**src/rtl/io_stream_write_array_pkg.sv**
```systemverilog
// Shared definitions for the stream-to-array writer: FSM state encoding
// and default widths used when the parent does not override them.
package io_stream_write_array_pkg;

   typedef enum logic [1:0] {
      ST_IDLE  = 2'd0,
      ST_WRITE = 2'd1,
      ST_EMIT  = 2'd2
   } wr_state_e;

   localparam int unsigned DEF_N = 32;
   localparam int unsigned DEF_A = 8;

endpackage

```
**src/rtl/io_stream_write_array.sv**
```systemverilog
// Drains a data stream into an array write port at ascending, wrapping
// addresses and announces each completed write on an address stream.
module io_stream_write_array
   import io_stream_write_array_pkg::*;
#(
   parameter int unsigned N    = DEF_N,
   parameter int unsigned A    = DEF_A,
   parameter int unsigned BASE = 0
) (
   input  logic         clk,
   input  logic         nrst,
   input  logic         in_valid,
   output logic         in_ready,
   output logic         out_valid,
   input  logic         out_ready,
   input  logic [N-1:0] sIn,
   input  logic         sIn_valid,
   output logic         sIn_ready,
   output logic [A-1:0] sOut,
   output logic         sOut_valid,
   input  logic         sOut_ready,
   output logic [A-1:0] arr_addr,
   output logic [N-1:0] arr_di,
   output logic         arr_we,
   output logic         arr_valid,
   input  logic         arr_ready
);

   wr_state_e    state_q, state_d;
   logic [A-1:0] wr_ptr_q, wr_ptr_d;
   logic [N-1:0] data_q, data_d;
   logic [A-1:0] sout_q, sout_d;
   logic [A-1:0] arr_addr_q, arr_addr_d;
   logic         arr_valid_q, arr_valid_d;
   logic         sout_valid_q, sout_valid_d;
   logic         in_ready_q, in_ready_d;
   logic         sin_ready_c;
   logic         unused_out_ready;

   assign unused_out_ready = out_ready;

   always_comb begin
      state_d     = state_q;
      wr_ptr_d    = wr_ptr_q;
      data_d      = data_q;
      sout_d      = sout_q;
      arr_addr_d  = arr_addr_q;
      sin_ready_c = 1'b0;

      case (state_q)
         ST_IDLE: begin
            sin_ready_c = in_valid;
            if (sIn_valid && in_valid) begin
               data_d     = sIn;
               arr_addr_d = wr_ptr_q;
               state_d    = ST_WRITE;
            end
         end
         ST_WRITE: begin
            if (arr_ready) begin
               sout_d   = wr_ptr_q;
               wr_ptr_d = wr_ptr_q + A'(1);
               state_d  = ST_EMIT;
            end
         end
         ST_EMIT: begin
            // Bypass: a word taken alongside the sOut handshake skips IDLE.
            sin_ready_c = in_valid & sOut_ready;
            if (sOut_ready) begin
               if (sIn_valid && in_valid) begin
                  data_d     = sIn;
                  arr_addr_d = wr_ptr_q;
                  state_d    = ST_WRITE;
               end else begin
                  state_d    = ST_IDLE;
               end
            end
         end
         default: state_d = ST_IDLE;
      endcase

      arr_valid_d  = (state_d == ST_WRITE);
      sout_valid_d = (state_d == ST_EMIT);
      in_ready_d   = (state_d == ST_IDLE);
   end

   always_ff @(posedge clk or negedge nrst) begin
      if (!nrst) begin
         state_q      <= ST_IDLE;
         wr_ptr_q     <= A'(BASE);
         data_q       <= '0;
         sout_q       <= '0;
         arr_addr_q   <= '0;
         arr_valid_q  <= 1'b0;
         sout_valid_q <= 1'b0;
         in_ready_q   <= 1'b1;
      end else begin
         state_q      <= state_d;
         wr_ptr_q     <= wr_ptr_d;
         data_q       <= data_d;
         sout_q       <= sout_d;
         arr_addr_q   <= arr_addr_d;
         arr_valid_q  <= arr_valid_d;
         sout_valid_q <= sout_valid_d;
         in_ready_q   <= in_ready_d;
      end
   end

   // sIn_ready is held low while reset is asserted even if in_valid is high.
   assign sIn_ready  = nrst & sin_ready_c;
   assign in_ready   = in_ready_q;
   assign out_valid  = in_ready_q & in_valid;
   assign sOut       = sout_q;
   assign sOut_valid = sout_valid_q;
   assign arr_addr   = arr_addr_q;
   assign arr_di     = data_q;
   assign arr_valid  = arr_valid_q;
   assign arr_we     = arr_valid_q;

endmodule

```
**config.mk**
```make
export PLATFORM = asap7
export DESIGN_NAME = io_stream_write_array
export DESIGN_NICKNAME = d
export VERILOG_FILES = /design/src/rtl/io_stream_write_array_pkg.sv /design/src/rtl/io_stream_write_array.sv
export SDC_FILE = /design/constraint.sdc
export NUM_CORES = 1
export LEC_CHECK = 0
export BUFFER_PORTS_ARGS = -buffer_cell BUFx4_ASAP7_75t_R
export CAP_MARGIN = 20
export CORE_ASPECT_RATIO = 0.7
export CORE_MARGIN = 1
export CORE_UTILIZATION = 45
export CORNER = TC
export DETAILED_ROUTE_END_ITERATION = 12
export PLACE_DENSITY_LB_ADDON = 0.3
export SLEW_MARGIN = 5
export SYNTH_ARGS = -nofsm -noshare
export SYNTH_HDL_FRONTEND = slang
export SYNTH_SLANG_ARGS = --single-unit
```
**constraint.sdc**
```tcl
# times in ps, capacitances in fF
create_clock -name clk -period 630 [get_ports clk]
set_input_delay 157.5 -clock clk [delete_from_list [all_inputs] [get_ports clk]]
set_output_delay 157.5 -clock clk [all_outputs]
set_load 2 [all_outputs]
```
# Word level (Yosys, flattened, before mapping)
# Index checks and enable logic that the tools add are counted.
# op_classes
n_reduce_logical	6
bitwise_logic	3
eq_ne	5
add_sub_neg	1
mux	12
# ops
op	count
32-bit 2-to-1 mux	2
32-bit case mux with 2 select lines	1
8-bit 2-to-1 mux	2
8-bit case mux with 2 select lines	1
8-bit by 1-bit adder with 8-bit output (second input constant)	1
2-bit 2-to-1 mux	3
2-bit case mux with 3 select lines	1
2-bit by 1-bit equality test with 1-bit output (second input constant)	2
2-bit equality test (second input constant)	2
2-bit zero test	2
2-bit AND reduction	2
1-bit bitwise AND	3
2-bit inequality test (second input constant)	1
1-bit case mux with 2 select lines	1
2-bit nonzero test	1
1-bit logical AND	1
1-bit 2-to-1 mux	1
# totals
inputBits	39
out_inout_bits	54
ff_bits	61
wordCells	35

# Logic depth before layout (Yosys ltp)
# Gate-level depths: netlist of run 1.
# depth
depth_word	5
mapped_depth	6
depth_no_buf	4

# Worst setup path after synthesis of run 1
# No wires, ideal clock.
# synth_path
path_type	input -> output
start	in in_valid
end	out sIn_ready
required_time_ps	472.5
path_buffers	2
slack_ps	200.6
stages	4
arrival_time_ps	271.9
cell_sequence	OA211x2 BUFx2 BUFx2 AND2x2
# synth_between
elab_chain_len	3
# synth_rtl
element	line	rtl
start: declaration	io_stream_write_array.sv:12	input logic in_valid,
1-bit bitwise AND	io_stream_write_array.sv:68	sin_ready_c = in_valid & sOut_ready;
1-bit case mux with 2 select lines (*)	io_stream_write_array.sv:50	case (state_q)
1-bit bitwise AND (*)	io_stream_write_array.sv:110	assign sIn_ready = nrst & sin_ready_c;
end: declaration	io_stream_write_array.sv:18	output logic sIn_ready,
# Every way passes the cells marked *; elsewhere a longest branch is shown, timed or not.

# Final worst setup path of run 1
# layout_path
start	in nrst
end	out sIn_ready
# layout_between
elab_chain_len	1
# layout_rtl
element	line	rtl
start: declaration	io_stream_write_array.sv:11	input logic nrst,
1-bit bitwise AND	io_stream_write_array.sv:110	
# No other way between the ends.

==> impl_metrics.env, run 1 <==
export IMPL_reg2reg_from="state_q[0]"
export IMPL_place_inst=440
export IMPL_finish_instance_area_sq_um=52.0
export IMPL_synth_async_reset_ratio_pct=100
export IMPL_ys_flop_type="DFFASRHQNx1"
export IMPL_reg2reg_to="arr_di[24]"
export IMPL_hold_slack_ps=57.4
export IMPL_wl_m2_um=289
export IMPL_synth_top_area_share_pct=59.6
export IMPL_max_freq_ghz=2.14
export IMPL_p_leak_nw=36.3
export IMPL_wl_m4_um=101
export IMPL_multi_input_area_sq_um=11.5
export IMPL_rsz0062_at_grt="false"
export IMPL_start_kind="input port"
export IMPL_fin_util_pct=63.3
export IMPL_top_layer_used="M5"
export IMPL_wl_m3_um=336
export IMPL_routed_wirelength_um=771
export IMPL_drt_first_pass_iters=2
export IMPL_grt_overflow=0
export IMPL_reg2regPathDepth=5
export IMPL_cp_required_ps=473
export IMPL_cts_buffers=9
export IMPL_synth_area_leader_cell="DFFASRHQNx1"
export IMPL_tightest_slew_ps=155
export IMPL_grt_pass1_vias=2574
export IMPL_ys_warn_count=1
export IMPL_power_uw=447
export IMPL_dp_slack_ps=168
export IMPL_num_antenna_cells=0
export IMPL_syn_area_sq_um=37.5
export IMPL_holdPathEnd="sOut[0]"
export IMPL_fin_setup_tns_ps=0
export IMPL_drv_slew=0
export IMPL_worst_slack_ps=163
export IMPL_std_cell_rows=28
export IMPL_n_fill_cell=447
export IMPL_netlist_instances=250
export IMPL_cts_resized=0
export IMPL_ys_types=20
export IMPL_r2r_setup_slack_ps=281
export IMPL_worst_hold_path_type="reg2reg"
export IMPL_path_class="in2out"
export IMPL_start_util_pct=45.7
export IMPL_slew_headroom_pct=51.6
export IMPL_setup_violations=0
export IMPL_ys_seq_elements=59
export IMPL_grt_max_degree=61
export IMPL_final_hold_violation_count=0
export IMPL_postSynthAreaPerCell_sq_um=0.150
export IMPL_clock_path_buffers=2
export IMPL_hpwl_um=555
export IMPL_die_h_um=9.64
export IMPL_drt_iter0_drc=92
export IMPL_wire_per_inst_um=1.69
export IMPL_drc_errors=0
export IMPL_cts_tree="built"
export IMPL_clock_skew_ps=3.62
export IMPL_coreArea_sq_um=82.1
export IMPL_globalplace_congestion=0.540
export IMPL_fin_nets=434
export IMPL_clk_insertion_delay_late_ps=60
export IMPL_worstHoldPathCells=1
export IMPL_chipWidth_um=12.9
export IMPL_final_cells=456
export IMPL_min_from="sOut[0]"
export IMPL_path_max_fanout=60
export IMPL_ys_seq_area_share_pct=59.6
export IMPL_final_layout_size_suffix_gt1_share_pct=32.8
export IMPL_power_density_nw_per_um2=8600
export IMPL_seqCellArea_sq_um=22.4
export IMPL_path_clk_slew_ps=21
export IMPL_cts_hold_buf=0
export IMPL_layout_min_cycle_time_ps=467
export IMPL_htree_num_levels=3
export IMPL_status="complete, no violations"
export IMPL_maxCapViolCount=0
export IMPL_arrival_ps=309
export IMPL_cts_sinks=59
export IMPL_syn2layout_area_growth_pct=38.5
export IMPL_postCtsSetupBuffers=0
export IMPL_route_vias_total=2779
export IMPL_ant_nets=0
export IMPL_io_pins=93
export IMPL_grt_usage_pct=7.68
export IMPL_post_dp_cell_area_sq_um=49.9
export IMPL_synth_top_cells_by_count="DFFASRHQNx1 (59), INVx1 (52), AND3x1 (40)"
export IMPL_via_per_inst=6.09
export IMPL_finalCritPeriodShare_pct=74.1
export IMPL_synthTopCellsByArea="DFFASRHQNx1 (60%), AND3x1 (9.3%), AO21x1 (7.7%)"
export IMPL_grt_pass1_wl_mm=1.21
export IMPL_ir_drop_uv=3870
export IMPL_dieArea_sq_um=125
export IMPL_clockRootBuffer="BUFx4"
export IMPL_endpoint_kind="output port"
export IMPL_synth_most_common_cell="DFFASRHQNx1"
export IMPL_port_buffers=91
## cell usage in the layout, fill, tap and decap left out, types with 4 or more instances in the layout
cell,netlist,layout
BUFx4,0,100
TIEHIx1,1,59
XOR2x2,5,5
NAND2x1,8,8
DFFASRHQNx1,59,59
AOI21x1,8,8
INVx1,52,52
OA21x2,8,8
AO21x1,33,33
AND2x2,4,4
AND3x1,40,40
## layer usage
metal  vias to the layer above  global-route usage (%)
M5                           0                    2.85
M4                          56                    4.22
M3                         214                    13.5
M1                        1021                       -
M7                           -                       0
M2                        1488                    17.5
M6                           0                       0
## final cells by class
class | instances | area share (%)
Tap cell | 56 | 3.14
Clock buffer | 14 | 3.62
Tie cell | 59 | 4.97
Inverter | 52 | 4.38
Multi-Input combinational cell | 120 | 22.2
Clock inverter | 2 | 0.281
Timing Repair Buffer | 94 | 18.4
Sequential cell | 59 | 43.0
## state kept, by name, summed over array words and instances (netlist names)
signal and cells:
arr_addr 8, arr_di 32, sOut_valid 1, state_q 1, wr_ptr_q 8, in_ready 1, sOut 8
## how the worst max path moves through the flow
stage	from	end	slack, ps	cells past startpoint
after CTS	nrst	sIn_ready	168	3
after floorplan	in_valid	sIn_ready	201	4
after detailed placement	nrst	sIn_ready	168	3
after global placement	nrst	sIn_ready	169	3
final	nrst	sIn_ready	163	3
after global routing	nrst	sIn_ready	159	3
## critical path: stages
cell and delay (ps):
BUFx4 57, AND2x2 48, BUFx4 28
## cells by family after synthesis
group	share of synthesized area, %
DFF	59.6
AOI/OAI and AO/OA	13.9
and+or+nand+nor	14.3
xor gates and xnor gates	2.56
buffers and inverters	9.56
other	0.117
## power by group
| part | switching [mW] | leakage (nW) | internal, mW |
|---|---|---|---|
| Combinational | 0.0720 | 23.3 | 0.0921 |
| Clock | 0.0401 | 2.63 | 0.0572 |
| Sequential | 0.0274 | 10.4 | 0.158 |
| Total | 0.140 | 36.3 | 0.307 |
Note: power is estimated with default switching activity, not from simulation.
==> run 2: changes to the inputs <==
ABC_AREA = 1   (was not set)
clock period = 480 ps   (was 630 ps; I/O delays follow)
==> run 2 against run 1 <==
  * Hold slack lost 1.4 ps
  * Clock-buffer cell count up 2
  * Setup slack worse by 43 ps
  * Clock power increased by 23%
  * Non-clock buffer count unchanged
  * Total power grew 32%
  * Wire length grew 5.7%
  * Flip-flop and latch count unchanged
  * Sequential power up 32%
==> impl_metrics.env, run 2 <==
export IMPL_fin_nets=450
export IMPL_std_cell_rows=30
export IMPL_maxCapViolCount=0
export IMPL_final_layout_size_suffix_gt1_share_pct=30.3
export IMPL_io_pins=93
export IMPL_dp_slack_ps=127
export IMPL_ant_nets=0
export IMPL_final_hold_violation_count=0
export IMPL_ir_drop_uv=2130
export IMPL_num_antenna_cells=0
export IMPL_synth_most_common_cell="INVx1"
export IMPL_syn_area_sq_um=44.1
export IMPL_ys_warn_count=1
export IMPL_synthTopCellsByArea="DFFASRHQNx1 (51%), NAND3x1 (15%), OAI21x1 (11%)"
export IMPL_grt_pass1_wl_mm=1.35
export IMPL_drv_slew=0
export IMPL_finish_instance_area_sq_um=57.3
export IMPL_grt_max_degree=42
export IMPL_grt_usage_pct=7.46
export IMPL_cts_sinks=59
export IMPL_cts_hold_buf=0
export IMPL_max_freq_ghz=2.78
export IMPL_wire_per_inst_um=1.71
export IMPL_globalplace_congestion=0.520
export IMPL_netlist_instances=264
export IMPL_synth_top_area_share_pct=50.7
export IMPL_slew_headroom_pct=38.2
export IMPL_ys_types=29
export IMPL_die_h_um=10.3
export IMPL_layout_min_cycle_time_ps=360
export IMPL_ys_seq_elements=59
export IMPL_postCtsSetupBuffers=0
export IMPL_synth_async_reset_ratio_pct=100
export IMPL_cts_tree="built"
export IMPL_chipWidth_um=13.8
export IMPL_grt_pass1_vias=2721
export IMPL_synth_area_leader_cell="DFFASRHQNx1"
export IMPL_start_kind="flip-flop"
export IMPL_tightest_slew_ps=198
export IMPL_via_per_inst=5.95
export IMPL_post_dp_cell_area_sq_um=55.4
export IMPL_fin_util_pct=60.1
export IMPL_htree_num_levels=3
export IMPL_rsz0062_at_grt="false"
export IMPL_most_common_layout_cells="BUFx4 (100), INVx1 (60), DFFASRHQNx1 (59), TIEHIx1 (59)"
export IMPL_hpwl_um=604
export IMPL_drc_errors=0
export IMPL_route_vias_total=2831
export IMPL_dieArea_sq_um=142
export IMPL_clock_path_buffers=2
export IMPL_cts_buffers=9
export IMPL_clk_insertion_delay_late_ps=60
export IMPL_coreArea_sq_um=95.4
export IMPL_grt_overflow=0
export IMPL_clock_skew_ps=3.55
export IMPL_drt_iter0_drc=39
export IMPL_final_common_cell="BUFx4"
export IMPL_power_uw=591
export IMPL_p_leak_nw=38.2
export IMPL_ys_flop_type="DFFASRHQNx1"
export IMPL_start_util_pct=46.3
export IMPL_ys_seq_area_share_pct=50.7
export IMPL_drt_first_pass_iters=3
export IMPL_path_clk_slew_ps=20
export IMPL_worst_slack_ps=120
export IMPL_arrival_ps=240
export IMPL_path_class="reg2out"
export IMPL_endpoint_kind="output port"
export IMPL_power_density_nw_per_um2=10300
export IMPL_clockRootBuffer="BUFx4"
export IMPL_worst_hold_path_type="reg2reg"
export IMPL_cts_resized=0
export IMPL_finalCritPeriodShare_pct=75.0
export IMPL_fin_setup_tns_ps=0
export IMPL_n_fill_cell=493
export IMPL_syn2layout_area_growth_pct=29.7
export IMPL_port_buffers=91
export IMPL_path_max_fanout=4
export IMPL_synth_top_cells_by_count="INVx1 (60), DFFASRHQNx1 (59), NAND3x1 (40), OAI21x1 (40), NOR2x1 (11)"
export IMPL_cp_required_ps=360
export IMPL_setup_violations=0
export IMPL_largest_reg_flops=32
export IMPL_routed_wirelength_um=815
export IMPL_postSynthAreaPerCell_sq_um=0.167
export IMPL_status="complete, no violations"
## run 2: per-layer routing
layer | track usage [%] | vias up | wire length (um)
M5 | 2.47 | 0 | 30
M3 | 13.5 | 169 | 374
M6 | 0 | 0 | 0
M7 | 0 | - | 0
M2 | 17.0 | 1560 | 327
M1 | - | 1048 | -
M4 | 4.04 | 54 | 82
## run 2: logic make-up (layout without fill, tap and decap cells)
kind of cell	Yosys count	after routing	synth area share, %
AO/OA/AOI/OAI	56	56	14.3
flip-flops	59	59	50.7
other	1	59	0.0991
buffers and inverters	79	173	12.4
XOR/XNOR	3	3	1.12
AND/OR/NAND/NOR	66	66	21.5
## run 2: worst max-delay path, cell delays in order (launching register included)
cell and delay, ps:
DFFASRHQNx1 86, NOR2x2 28, NOR3x2 17, AND2x2 23, BUFx4 25
## run 2: report_power, final
group	internal, mW	switching [mW]	leakage [nW]	total, mW
registers	0.203	0.0427	10.2	0.245
logic	0.112	0.113	25.6	0.225
clock network	0.0707	0.0491	2.37	0.120
total	0.385	0.205	38.2	0.591
## run 2: final cells by class
type	count	area [sq um]	share of cell area [%]
tie cells	59	2.58	4.51
clock buffers	16	1.90	3.31
repair buffers	94	9.55	16.7
flip-flops and latches	59	22.4	39.1
well taps	60	1.75	3.05
inverters	63	2.86	4.99
multi-input cells	125	16.3	28.4
## run 2: path summary, 6_finish.rpt
check / startpoint / to / slack, ps / cells after the start
setup / recovery: sOut_valid / sIn_ready / 120 / 4
hold / removal: arr_di[31] / arr_di[31] / 56 / 1
setup reg to reg: sOut_valid / arr_di[10] / 180 / 5
hold reg to reg: arr_di[31] / arr_di[31] / 56 / 1
max in group asynchronous: nrst / in_ready / 277 / 2
min in group asynchronous: nrst / sOut[7] / 64 / 1
## run 2: through the flow
stage | hold WS [ps] | std cells
finish | 56.0 | 476
global route | 56.9 | 476
CTS | 56.4 | 476
detailed placement | 56.8 | 460
global placement | 56.2 | 460
floorplan | 54.8 | 322
